## config.mk

```make
export PLATFORM = ihp-sg13g2
export DESIGN_NAME = pmaj_fanout_flat
export DESIGN_NICKNAME = d
export VERILOG_FILES = /design/src/rtl/pmaj_fanout_if.sv /design/src/rtl/pmaj_fanout.sv /design/src/flat_wrapper.sv
export SDC_FILE = /design/constraint.sdc
export NUM_CORES = 1
export LEC_CHECK = 0
export BUFFER_PORTS_ARGS = -buffer_cell sg13g2_buf_2
export CAP_MARGIN = 40
export CORE_AREA = 17 17 80 83
export DETAILED_ROUTE_END_ITERATION = 10
export DIE_AREA = 0 0 97 100
export HOLD_SLACK_MARGIN = 0.1
export PLACE_DENSITY = 0.66
export SLEW_MARGIN = 20
export SYNTH_ARGS = -nofsm -noshare
export SYNTH_HDL_FRONTEND = slang
export SYNTH_SLANG_ARGS = --single-unit
```

## constraint.sdc

```tcl
create_clock -name clk_in -period 0.94 [get_ports clk_in]
set_input_delay 0.188 -clock clk_in [delete_from_list [all_inputs] [get_ports clk_in]]
set_output_delay 0.188 -clock clk_in [all_outputs]
set_load 0.01 [all_outputs]
```

## src/rtl/pmaj_fanout_if.sv

```systemverilog
// Handshake bundle for pmaj_fanout: forward majority beats and backward gradient beats.
// The master side drives the *_in signals; the slave side (the node) drives the *_out signals.
interface pmaj_fanout_if #(
    parameter int N_IN  = 3,
    parameter int N_OUT = 2
);
    logic             fvalid_in;
    logic             fcontrol;
    logic [N_IN-1:0]  fin;
    logic             fvalid_out;
    logic [N_OUT-1:0] fout;
    logic             bvalid_in;
    logic [N_OUT-1:0] bin;
    logic             bvalid_out;
    logic             bcontrol;
    logic [N_IN-1:0]  bout;

    modport master (
        output fvalid_in, fcontrol, fin, bvalid_in, bin,
        input  fvalid_out, fout, bvalid_out, bcontrol, bout
    );

    modport slave (
        input  fvalid_in, fcontrol, fin, bvalid_in, bin,
        output fvalid_out, fout, bvalid_out, bcontrol, bout
    );
endinterface

```

## src/rtl/pmaj_fanout.sv

```systemverilog
// Registered stochastic bitnet node: controlled majority fan-out forward, LFSR-selected gradient broadcast backward.
// Optional feature macro PMAJ_OSC_MIX_EN mixes a synchronised ring-oscillator bit into the LFSR.
module pmaj_fanout #(
    parameter int          N_IN   = 3,
    parameter int          N_OUT  = 2,
    parameter int          LFSR_W = 16,
    parameter logic [15:0] SEED   = 16'hACE1
) (
    input  logic          clk_in,
    input  logic          rst_n_in,
    input  logic          oscillator,
    pmaj_fanout_if.slave  bus
);
    localparam int          POP_W    = $clog2(N_IN + 1);
    localparam logic [15:0] SEED_EFF = (SEED == 16'h0000) ? 16'h0001 : SEED;
    localparam logic [15:0] MASK     = 16'hB400;

    if ((N_IN < 1) || ((N_IN % 2) == 0)) begin : g_bad_n_in
        $error("pmaj_fanout: N_IN must be odd and >= 1");
    end
    if (N_OUT < 1) begin : g_bad_n_out
        $error("pmaj_fanout: N_OUT must be >= 1");
    end
    if (LFSR_W != 16) begin : g_bad_lfsr_w
        $error("pmaj_fanout: LFSR_W must be 16");
    end

    function automatic logic [POP_W-1:0] popcount(input logic [N_IN-1:0] v);
        logic [POP_W-1:0] c;
        c = '0;
        for (int i = 0; i < N_IN; i++) begin
            c = c + POP_W'(v[i]);
        end
        return c;
    endfunction

    function automatic logic [15:0] lfsr_step(input logic [15:0] s);
        return s[0] ? ((s >> 1) ^ MASK) : (s >> 1);
    endfunction

    logic             fvalid_r;
    logic [N_OUT-1:0] fout_r;
    logic             bvalid_r;
    logic             bcontrol_r;
    logic [N_IN-1:0]  bout_r;
    logic [15:0]      lfsr_r;
    logic [15:0]      lfsr_nxt_s;
    logic [15:0]      sel_s;
    logic             bsel_s;
    logic             maj_s;
    logic             fres_s;

    // Forward result: majority or minority of the input bits.
    always_comb begin
        maj_s  = popcount(bus.fin) > POP_W'(N_IN / 2);
        fres_s = bus.fcontrol ? maj_s : ~maj_s;
    end

    // Backward selection from the current LFSR state; a compare loop avoids a narrow dynamic index.
    always_comb begin
        sel_s  = {8'h00, lfsr_r[7:0]} % 16'(N_OUT);
        bsel_s = 1'b0;
        for (int i = 0; i < N_OUT; i++) begin
            if (sel_s == 16'(i)) begin
                bsel_s = bus.bin[i];
            end else begin
                bsel_s = bsel_s;
            end
        end
    end

`ifdef PMAJ_OSC_MIX_EN
    logic osc_meta_r;
    logic osc_sync_r;
    logic [15:0] mix_s;

    // Two-flop synchroniser for the asynchronous oscillator bit.
    always_ff @(posedge clk_in or negedge rst_n_in) begin
        if (!rst_n_in) begin
            osc_meta_r <= 1'b0;
            osc_sync_r <= 1'b0;
        end else begin
            osc_meta_r <= oscillator;
            osc_sync_r <= osc_meta_r;
        end
    end

    // Entropy is mixed into bit 0; a zero result would lock the LFSR, so reseed instead.
    always_comb begin
        mix_s = lfsr_step(lfsr_r) ^ {15'h0000, osc_sync_r};
        if (mix_s == 16'h0000) begin
            lfsr_nxt_s = SEED_EFF;
        end else begin
            lfsr_nxt_s = mix_s;
        end
    end
`else
    logic unused_osc_s;
    assign unused_osc_s = oscillator;

    // Purely deterministic LFSR successor.
    always_comb begin
        lfsr_nxt_s = lfsr_step(lfsr_r);
    end
`endif

    // LFSR advances once per accepted backward beat.
    always_ff @(posedge clk_in or negedge rst_n_in) begin
        if (!rst_n_in) begin
            lfsr_r <= SEED_EFF;
        end else if (bus.bvalid_in) begin
            lfsr_r <= lfsr_nxt_s;
        end else begin
            lfsr_r <= lfsr_r;
        end
    end

    // Forward pipeline register; data holds when no beat arrives.
    always_ff @(posedge clk_in or negedge rst_n_in) begin
        if (!rst_n_in) begin
            fvalid_r <= 1'b0;
            fout_r   <= '0;
        end else begin
            fvalid_r <= bus.fvalid_in;
            if (bus.fvalid_in) begin
                fout_r <= {N_OUT{fres_s}};
            end else begin
                fout_r <= fout_r;
            end
        end
    end

    // Backward pipeline register; data holds when no beat arrives.
    always_ff @(posedge clk_in or negedge rst_n_in) begin
        if (!rst_n_in) begin
            bvalid_r   <= 1'b0;
            bcontrol_r <= 1'b0;
            bout_r     <= '0;
        end else begin
            bvalid_r <= bus.bvalid_in;
            if (bus.bvalid_in) begin
                bcontrol_r <= bsel_s;
                bout_r     <= {N_IN{bsel_s}};
            end else begin
                bcontrol_r <= bcontrol_r;
                bout_r     <= bout_r;
            end
        end
    end

    assign bus.fvalid_out = fvalid_r;
    assign bus.fout       = fout_r;
    assign bus.bvalid_out = bvalid_r;
    assign bus.bcontrol   = bcontrol_r;
    assign bus.bout       = bout_r;
endmodule

```

## src/flat_wrapper.sv

```systemverilog
// flat-port wrapper written by rule: the top's interface ports become plain ports
module pmaj_fanout_flat 
#(
    parameter int          N_IN   = 3,
    parameter int          N_OUT  = 2,
    parameter int          LFSR_W = 16,
    parameter logic [15:0] SEED   = 16'hACE1
)
  (clk_in, rst_n_in, oscillator, bus_fvalid_in, bus_fcontrol, bus_fin, bus_bvalid_in, bus_bin, bus_fvalid_out, bus_fout, bus_bvalid_out, bus_bcontrol, bus_bout);
  pmaj_fanout_if #(.N_IN(N_IN), .N_OUT(N_OUT)) bus_i ();
  input  logic clk_in;
  input  logic rst_n_in;
  input  logic oscillator;
  input wire logic [$bits(bus_i.fvalid_in)-1:0] bus_fvalid_in;
  input wire logic [$bits(bus_i.fcontrol)-1:0] bus_fcontrol;
  input wire logic [$bits(bus_i.fin)-1:0] bus_fin;
  input wire logic [$bits(bus_i.bvalid_in)-1:0] bus_bvalid_in;
  input wire logic [$bits(bus_i.bin)-1:0] bus_bin;
  output wire logic [$bits(bus_i.fvalid_out)-1:0] bus_fvalid_out;
  output wire logic [$bits(bus_i.fout)-1:0] bus_fout;
  output wire logic [$bits(bus_i.bvalid_out)-1:0] bus_bvalid_out;
  output wire logic [$bits(bus_i.bcontrol)-1:0] bus_bcontrol;
  output wire logic [$bits(bus_i.bout)-1:0] bus_bout;
  assign bus_i.fvalid_in = bus_fvalid_in;
  assign bus_i.fcontrol = bus_fcontrol;
  assign bus_i.fin = bus_fin;
  assign bus_i.bvalid_in = bus_bvalid_in;
  assign bus_i.bin = bus_bin;
  assign bus_fvalid_out = bus_i.fvalid_out;
  assign bus_fout = bus_i.fout;
  assign bus_bvalid_out = bus_i.bvalid_out;
  assign bus_bcontrol = bus_i.bcontrol;
  assign bus_bout = bus_i.bout;
  pmaj_fanout #(.N_IN(N_IN), .N_OUT(N_OUT), .LFSR_W(LFSR_W), .SEED(SEED)) u_core (.clk_in(clk_in), .rst_n_in(rst_n_in), .oscillator(oscillator), .bus(bus_i));
endmodule
```

==> results.sh, run 1 <==
export IMPL_run_status="complete, no violations"
export IMPL_clk_latency_ns=0.19
export IMPL_metal4_usage_pct=0
export IMPL_final_max_slew_viol_count=0
export IMPL_timing_critical_path_buf_inv=2
export IMPL_tns_ns=0
export IMPL_syn2layout_area_growth_pct=12.3
export IMPL_dr_pass1_iters=4
export IMPL_synthDistinctLibCells=15
export IMPL_holdCritPathClass="in -> async"
export IMPL_fin_nets=110
export IMPL_dr_first_iter_drc_count=27
export IMPL_crit_type="in -> reg"
export IMPL_cts_sinks=20
export IMPL_crit_cells=5
export IMPL_synthCells=72
export IMPL_syn_avg_cell_area_um2=21.5
export IMPL_fp_dieH_um=100
export IMPL_ant_nets=0
export IMPL_htree_levels=2
export IMPL_min_period_ns=0.800
export IMPL_top_usage_layer="Metal2"
export IMPL_place_area_mm2=0.00166
export IMPL_start_util_pct=41.0
export IMPL_yosys_warnings=1
export IMPL_cp_required_ns=1.00
export IMPL_via_count=550
export IMPL_clk_pin_slew_worst_paths_ns=0.05
export IMPL_use_metal3_pct=5.96
export IMPL_holdBufCountCts=1
export IMPL_setup_viol=0
export IMPL_place_ws_ns=0.151
export IMPL_finClkSkew_ns=0.00290
export IMPL_wl_um=2190
export IMPL_synth_area_mm2=0.00155
export IMPL_p_leak_nw=137
export IMPL_cp_max_fo=4
export IMPL_gp_congestion=0.548
export IMPL_cts_tree="done"
export IMPL_grt_pass1_wl_um=3630
export IMPL_clock_fmax_mhz=1250
export IMPL_maxSlewHeadroom_pct=93.6
export IMPL_fanout_violations=0
export IMPL_grt_max_degree=9
export IMPL_wl_per_cell_um=22.6
export IMPL_port_buffers=17
export IMPL_cap_violations=0
export IMPL_p_per_area_mw_per_mm2=1280
export IMPL_cts_made_buffers=5
export IMPL_cts_setup_buffers=0
export IMPL_overflow=0
export IMPL_drc_errors=0
export IMPL_rrSetupSlack_ns=0.30
export IMPL_ys_seq_area_share_pct=63.3
export IMPL_grt_pass1_vias=592
export IMPL_layout_setup_ws_ns=0.140
export IMPL_fin_area_mm2=0.00174
export IMPL_crit_chain="dlygate4sd3_1 > buf_2 > nand2_1 > or2_1 > nand4_1"
export IMPL_viasPerCell=5.67
export IMPL_post_cts_resized=0
export IMPL_antenna_found_initial=0
export IMPL_path_delay_family="buffers and inverters"
export IMPL_start_kind="primary input"
export IMPL_rows=16
export IMPL_syn_nets=83
export IMPL_cts_root_buffer="buf_2"
export IMPL_synthFlopType="dfrbpq_1"
export IMPL_timing_final_hold_violations=0
export IMPL_grtUsageTotal_pct=3.70
export IMPL_critical_path_slowest_cell="dlygate4sd3_1"
export IMPL_hpwl_um=1670
export IMPL_grt_util_metal2_pct=9.32
export IMPL_period_share_pct=85.1
export IMPL_worst_slew_pin_slew_ns=0.161
export IMPL_ioPinCount=19
export IMPL_diodes=0
export IMPL_clock_path_buffers=2
export IMPL_grt_setup_unrepaired="false"
export IMPL_slowest_delay_ns=0.36
export IMPL_worstPathArrival_ns=0.86
export IMPL_reg2regPathDepth=3
export IMPL_core_area_mm2=0.00377
export IMPL_drive_gt1_share_pct=26.8
export IMPL_synth_seq_cells=20
export IMPL_num_tap_cells=0
export IMPL_ir_drop_uv=6640
export IMPL_die_area_mm2=0.00970
export IMPL_end_kind="register"
export IMPL_die_w_um=97
report_power, final:
part / internal [mW] / switching [mW]
Sequential: 1.52 / 0.104
Combinational: 0.190 / 0.140
Clock: 0.106 / 0.169
Total: 1.82 / 0.413
cells in the final DEF, fill, tap and decap left out:
| cell type | count |
|---|---|
| nand4_1 | 2 |
| xnor2_1 | 3 |
| nor2b_1 | 1 |
| buf_1 | 5 |
| mux2_1 | 8 |
| nor2_1 | 5 |
| or2_1 | 2 |
| nand2b_1 | 1 |
| buf_2 | 26 |
| a21oi_1 | 6 |
| dlygate4sd3_1 | 2 |
| inv_1 | 5 |
| nand2_1 | 6 |
| dfrbpq_1 | 20 |
| o21ai_1 | 5 |
Yosys cell counts, types with 2 or more instances:
cell type | number | share of area, %
mux2_1 | 8 | 9.4
nand2_1 | 6 | 2.8
nor2_1 | 5 | 2.3
xnor2_1 | 3 | 2.8
buf_8 | 3 | 4.6
o21ai_1 | 5 | 2.9
buf_1 | 4 | 1.9
nand4_1 | 2 | 1.4
a21oi_1 | 6 | 3.5
dfrbpq_1 | 20 | 63
inv_1 | 5 | 1.8
or2_1 | 2 | 1.2
worst reg2reg max path: cells and delay by family (launching register included):
kind             cells  stage delay (ns)
AO/OA/AOI/OAI        1             0.04
AND/OR/NAND/NOR      1             0.07
XOR/XNOR             1             0.13
flip-flops           1             0.28
layout make-up:
type / instances / area [µm²]
Inverter: 5 / 27.2
Timing Repair Buffer: 28 / 259
Multi-Input combinational cell: 39 / 426
Sequential cell: 20 / 980
Clock buffer: 5 / 45.4
Fill cell: 224 / 2040
cell families (layout without fill, tap and decap cells):
family / after synthesis / after routing / share of synthesized area, %
DFF: 20 / 20 / 63.3
AOI/OAI and AO/OA: 11 / 11 / 6.45
buffers and inverters: 13 / 38 / 9.14
muxes: 8 / 8 / 9.38
xor gates and xnor gates: 3 / 3 / 2.81
and+or+nand+nor: 17 / 17 / 8.91
metal layers:
metal   share of wire [%]  up-vias  wire length [µm]
Metal1                  -      297                 -
Metal2                 53      251              1170
Metal3                 47        2              1020
Metal4              0.091        0                 2
Metal5                  0        -                 0
path summary, 6_finish.rpt:
| path | from | end |
|---|---|---|
| setup / recovery | bus_fvalid_in | u_core.bus.fout[0] |
| hold / removal | rst_n_in | u_core.bus.bvalid_out |
| setup reg to reg | u_core.lfsr_r[0] | u_core.lfsr_r[10] |
| hold reg to reg | u_core.lfsr_r[1] | u_core.lfsr_r[0] |
| max in group asynchronous | rst_n_in | u_core.bus.bout[0] |
| min in group clk_in | bus_bin[0] | u_core.bus.bout[0] |
stage by stage:
step	power [mW]	utilization [%]	hold WS, ns	std cells
4_1_cts	2.25	45.6	0.104	96
3_5_place_dp	1.97	44.0	0.267	90
3_3_place_gp	1.95	44.0	0.253	90
2_1_floorplan	1.89	-	0.220	72
5_1_grt	2.34	46.1	0.200	97
6_report	2.23	46.1	0.217	97
state kept, by name (all words and copies together) (netlist names):
register / count
u_core.lfsr_r: 16
u_core.bus.bout: 1
u_core.bus.bvalid_out: 1
u_core.bus.fout: 1
u_core.bus.fvalid_out: 1
(Power assumes the default switching activity.)
==> run 2, diff against run 1 <==
ABC_AREA = 1   (was unset)
GPL_ROUTABILITY_DRIVEN = 0   (was unset)
PLACE_DENSITY = 0.67   (was 0.66)
==> run 2 against run 1 <==
Global-route usage is 0.29 points lower. Via count is 6.4% lower. First-iteration DRC count is 19% lower. Clock power is 1% lower. Setup slack better by 0.10 ns. Combinational power is 28% lower. Register-to-register slack better by 0.03 ns. Non-clock buffer count is 4 lower.
==> results.sh, run 2 <==
export IMPL_period_share_pct=74.4
export IMPL_rows=16
export IMPL_path_delay_family="flip-flops"
export IMPL_cts_root_buffer="buf_2"
export IMPL_cap_violations=0
export IMPL_layout_setup_ws_ns=0.241
export IMPL_metal2_length_um=1180
export IMPL_antenna_found_initial=0
export IMPL_syn_avg_cell_area_um2=20.4
export IMPL_viasPerCell=5.20
export IMPL_slowest_delay_ns=0.22
export IMPL_worstPathArrival_ns=0.51
export IMPL_grt_max_degree=9
export IMPL_final_max_slew_viol_count=0
export IMPL_p_per_area_mw_per_mm2=1110
export IMPL_mostFrequentLayoutCell="buf_2"
export IMPL_clock_path_buffers=2
export IMPL_rrSetupSlack_ns=0.33
export IMPL_wl_um=2050
export IMPL_cts_made_buffers=5
export IMPL_tns_ns=0
export IMPL_maxSlewHeadroom_pct=93.2
export IMPL_fin_nets=112
export IMPL_cts_sinks=20
export IMPL_cp_required_ns=0.75
export IMPL_start_kind="register"
export IMPL_htree_levels=2
export IMPL_grt_pass1_wl_um=3460
export IMPL_clk_latency_ns=0.18
export IMPL_hpwl_um=1570
export IMPL_synth_seq_cells=20
export IMPL_setup_viol=0
export IMPL_synthCells=77
export IMPL_ys_seq_area_share_pct=62.3
export IMPL_cts_setup_buffers=0
export IMPL_num_tap_cells=0
export IMPL_grtUsageTotal_pct=3.41
export IMPL_port_buffers=17
export IMPL_final_cell_mix="26 x buf_2, 20 x dfrbpq_1, 11 x nor2_1"
export IMPL_fp_dieH_um=100
export IMPL_ir_drop_uv=12100
export IMPL_run_status="complete, no violations"
export IMPL_cp_max_fo=5
export IMPL_timing_final_hold_violations=0
export IMPL_wl_per_cell_um=20.7
export IMPL_ioPinCount=19
export IMPL_synth_area_mm2=0.00157
export IMPL_grt_setup_unrepaired="false"
export IMPL_end_kind="primary output"
export IMPL_yosysTopAreaCell="dfrbpq_1"
export IMPL_wl_metal4_um=0
export IMPL_via_count=515
export IMPL_grt_pass1_vias=601
export IMPL_yosysMostFrequentCell="dfrbpq_1"
export IMPL_start_util_pct=41.7
export IMPL_core_area_mm2=0.00377
export IMPL_largest_register="u_core.lfsr_r"
export IMPL_holdCritPathClass="in -> reg"
export IMPL_synthFlopType="dfrbpq_1"
export IMPL_syn_nets=88
export IMPL_critical_path_slowest_cell="dfrbpq_1"
export IMPL_worst_slew_pin_slew_ns=0.171
export IMPL_ant_nets=0
export IMPL_dr_first_iter_drc_count=22
export IMPL_finClkSkew_ns=0.00435
export IMPL_dr_wl_metal3_um=868
export IMPL_die_area_mm2=0.00970
export IMPL_dr_pass1_iters=2
export IMPL_synthDistinctLibCells=18
export IMPL_crit_chain="buf_2"
export IMPL_timing_critical_path_buf_inv=1
export IMPL_cts_tree="done"
export IMPL_diodes=0
export IMPL_yosys_top_cells_count="20 x dfrbpq_1, 11 x nor2_1, 9 x a21oi_2"
export IMPL_fanout_violations=0
export IMPL_p_leak_nw=134
export IMPL_yosysTopAreaCellShare_pct=62.3
export IMPL_drc_errors=0
export IMPL_crit_type="reg -> out"
export IMPL_overflow=0
export IMPL_place_ws_ns=0.227
export IMPL_die_w_um=97
export IMPL_yosys_warnings=1
export IMPL_clk_pin_slew_worst_paths_ns=0.06
export IMPL_min_period_ns=0.699
export IMPL_hold_slack_ns=0.178
export IMPL_syn2layout_area_growth_pct=11.5
export IMPL_largest_reg_flops=16
export IMPL_clock_fmax_mhz=1430
export IMPL_drive_gt1_share_pct=38.4
export IMPL_yosys_top_cells_area="dfrbpq_1 62%, a21oi_2 8.3%, nor2_1 5.1%"
-- run 2: cell count changes after synthesis, sizes merged, moves of 2 or more --
| cell | before | now |
|---|---|---|
| inv | 5 | 7 |
| a21oi | 6 | 12 |
| o21ai | 5 | 1 |
| or2 | 2 | 0 |
| nor2 | 5 | 11 |
| nand3 | 0 | 2 |
| nand4 | 2 | 0 |
| mux2 | 8 | 4 |
-- run 2: final timing paths --
| kind | start | to | depth (start not counted) |
|---|---|---|---|
| max in group asynchronous | rst_n_in | u_core.lfsr_r[9] | 2 |
| setup reg to reg | u_core.lfsr_r[0] | u_core.lfsr_r[10] | 2 |
| min in group asynchronous | rst_n_in | u_core.lfsr_r[14] | 1 |
| hold reg to reg | u_core.lfsr_r[10] | u_core.lfsr_r[9] | 1 |
| setup / recovery | u_core.bus.bout[0] | bus_bout[2] | 1 |
| hold / removal | bus_bin[0] | u_core.bus.bout[0] | 3 |
-- run 2: final cells by class --
type	count	area, µm²
inverter	7	39.9
fill	227	2020
clock buffer	5	45.4
multi-input combinational	43	468
timing repair buffer	24	221
sequential	20	980
-- run 2: timing repair --
| item | CTS | global route |
|---|---|---|
| hold buffers | 1 | 0 |
| endpoints found under the hold margin | 1 | 0 |
| setup endpoints to repair | 0 | 0 |
| resized for setup | 0 | 0 |
-- run 2: through the flow --
step | instance area, µm² | power, mW | instances | utilization (%)
global route | 1750 | 2.03 | 99 | 46.5
CTS | 1750 | 1.96 | 99 | 46.5
floorplan | 1570 | 1.61 | 77 | -
finish | 1750 | 1.95 | 99 | 46.5
global placement | 1690 | 1.69 | 93 | 44.9
detailed placement | 1690 | 1.70 | 93 | 44.9
-- run 2: per-layer routing --
layer,global-route usage (%),up-vias,share of wire [%]
Metal5,0,-,0
Metal4,0,0,0
Metal1,-,304,-
Metal3,5.55,0,42
Metal2,8.52,211,58
-- run 2: kinds of logic (layout without fill, tap and decap cells) --
family / Yosys count / after routing / synth area share [%]
compound gates: 14 / 14 / 11.3
buf+inv: 14 / 36 / 7.96
flops: 20 / 20 / 62.3
xor+xnor: 3 / 3 / 2.77
simple gates: 22 / 22 / 11.1
mux: 4 / 4 / 4.61
-- run 2: report_power, final --
| group | switching (mW) | internal [mW] |
|---|---|---|
| Clock | 0.165 | 0.106 |
| Sequential | 0.0756 | 1.37 |
| Combinational | 0.110 | 0.126 |
==> run 3, diff against run 2 <==
ABC_AREA = 0   (was 1)
PLACE_DENSITY = 0.66   (was 0.67)
clock period = 0.8 ns   (was 0.94 ns; I/O delays follow)
==> run 3 against run 2 <==
Clock power is 18% higher. Register-to-register slack worse by 0.17 ns. Core utilization is 0.43 points lower. Critical path depth is 4 higher. Setup slack worse by 0.20 ns. Sequential share of layout area is 0.52 points higher. Worst hold slack worse by 0.052 ns. Largest cell class unchanged. Sequential cell count stayed put. Wire length is 0.54% higher. Critical path type is now in -> reg. Global-route usage is 0.37 points higher. Die area stayed put.
==> results.sh, run 3 (synthesized netlist as in run 1, its figures left out) <==
export IMPL_clock_path_buffers=2
export IMPL_ff_latch_area_um2=980
export IMPL_crit_type="in -> reg"
export IMPL_setup_viol=0
export IMPL_timing_critical_path_buf_inv=2
export IMPL_diodes=0
export IMPL_final_cell_mix="25 x buf_2, 20 x dfrbpq_1, 8 x mux2_1"
export IMPL_wl_per_cell_um=22.1
export IMPL_period_share_pct=95.2
export IMPL_layout_setup_ws_ns=0.0382
export IMPL_worst_slew_pin_slew_ns=0.164
export IMPL_clk_latency_ns=0.19
export IMPL_start_kind="primary input"
export IMPL_overflow=0
export IMPL_die_area_mm2=0.00970
export IMPL_maxSlewHeadroom_pct=93.5
export IMPL_crit_cells=5
export IMPL_ir_drop_uv=9210
export IMPL_antenna_found_initial=0
export IMPL_p_leak_nw=137
export IMPL_cts_setup_buffers=0
export IMPL_grtUsageTotal_pct=3.78
export IMPL_die_w_um=97
export IMPL_drive_gt1_share_pct=30.1
export IMPL_core_area_mm2=0.00377
export IMPL_dr_pass1_iters=3
export IMPL_path_delay_family="buffers and inverters"
export IMPL_wl_um=2060
export IMPL_fanout_violations=0
export IMPL_fin_nets=106
export IMPL_clk_pin_slew_worst_paths_ns=0.05
export IMPL_cp_required_ns=0.86
export IMPL_min_period_ns=0.762
export IMPL_fp_dieH_um=100
export IMPL_rows=16
export IMPL_cts_made_buffers=5
export IMPL_hpwl_um=1560
export IMPL_worstHoldPathCells=1
export IMPL_viasPerCell=5.58
export IMPL_syn2layout_area_growth_pct=12.3
export IMPL_dr_first_iter_drc_count=21
export IMPL_fillCellCount=227
export IMPL_finalPower_mw=2.61
export IMPL_end_kind="register"
export IMPL_start_util_pct=41.0
export IMPL_cts_root_buffer="buf_2"
export IMPL_multi_input_area_um2=426
export IMPL_largest_register="u_core.lfsr_r"
export IMPL_final_max_slew_viol_count=0
export IMPL_run_status="complete, no violations"
export IMPL_via_count=519
export IMPL_htree_levels=2
export IMPL_ioPinCount=19
export IMPL_critical_path_slowest_cell="dlygate4sd3_1"
export IMPL_worstPathArrival_ns=0.82
export IMPL_finClkSkew_ns=0.00223
export IMPL_num_tap_cells=0
export IMPL_port_buffers=17
export IMPL_grt_max_degree=9
export IMPL_tns_ns=0
export IMPL_slowest_delay_ns=0.36
export IMPL_drc_errors=0
export IMPL_crit_chain="dlygate4sd3_1 > buf_2 > nand2_1 > or2_1 > nand4_1"
export IMPL_cts_tree="done"
export IMPL_cp_max_fo=4
export IMPL_place_ws_ns=0.0885
export IMPL_p_per_area_mw_per_mm2=1500
export IMPL_reg2regPathDepth=3
export IMPL_largest_reg_flops=16
export IMPL_holdCritPathClass="in -> reg"
export IMPL_grt_pass1_wl_um=3740
export IMPL_ant_nets=0
export IMPL_grt_pass1_vias=620
export IMPL_cts_sinks=20
export IMPL_grt_setup_unrepaired="false"
export IMPL_cap_violations=0
export IMPL_clock_fmax_mhz=1310
export IMPL_mostFrequentLayoutCell="buf_2"
export IMPL_timing_final_hold_violations=0
==> run 3: changes by cell type in the layout (fill, tap and decap cells not counted), moves of 2 or more <==
cell / before / now
nand3_1: 2 / 0
a21oi_2: 9 / 0
mux2_1: 4 / 8
o21ai_1: 1 / 5
a21oi_1: 3 / 6
buf_1: 2 / 0
buf_8: 0 / 2
nand4_1: 0 / 2
or2_1: 0 / 2
nor2_1: 11 / 5
nand2_2: 2 / 0
==> run 3: worst paths after layout <==
path / startpoint / end / slack [ns]
worst max-delay path: bus_fvalid_in / u_core.bus.fout[0] / 0.04
worst min-delay path: bus_bvalid_in / u_core.bus.bvalid_out / 0.13
worst max register to register: u_core.lfsr_r[0] / u_core.lfsr_r[10] / 0.16
worst min register to register: u_core.lfsr_r[1] / u_core.lfsr_r[0] / 0.28
max in group asynchronous: rst_n_in / u_core.lfsr_r[9] / 0.42
min in group asynchronous: rst_n_in / u_core.bus.bvalid_out / 0.18
==> run 3: per-stage QoR <==
step | cells | area (µm²) | hold WS, ns | utilization, %
global placement | 87 | 1680 | 0.259 | 44.4
CTS | 93 | 1740 | 0.120 | 46.1
floorplan | 72 | 1550 | 0.192 | -
global route | 93 | 1740 | 0.102 | 46.1
finish | 93 | 1740 | 0.126 | 46.1
detailed placement | 87 | 1680 | 0.267 | 44.4
==> run 3: what timing repair did <==
| item | CTS | global route |
|---|---|---|
| endpoints found under the hold margin | 1 | 0 |
| hold buffers | 1 | 0 |
| gates resized for setup | 0 | 0 |
==> run 3: cell type report <==
type / instances / area share, %
Sequential cell: 20 / 56.4
Clock buffer: 5 / 2.61
Timing Repair Buffer: 24 / 14.9
Multi-Input combinational cell: 39 / 24.5
Inverter: 5 / 1.57
==> run 3: power breakdown <==
group	internal [mW]	switching [mW]
registers	1.79	0.120
logic	0.227	0.160
clock network	0.124	0.196
total	2.14	0.477
==> run 3: layer usage <==
layer / GRT usage (%) / wire, µm
Metal4: 0 / 0
Metal3: 6.27 / 1030
Metal2: 9.27 / 1030
Metal5: 0 / 0
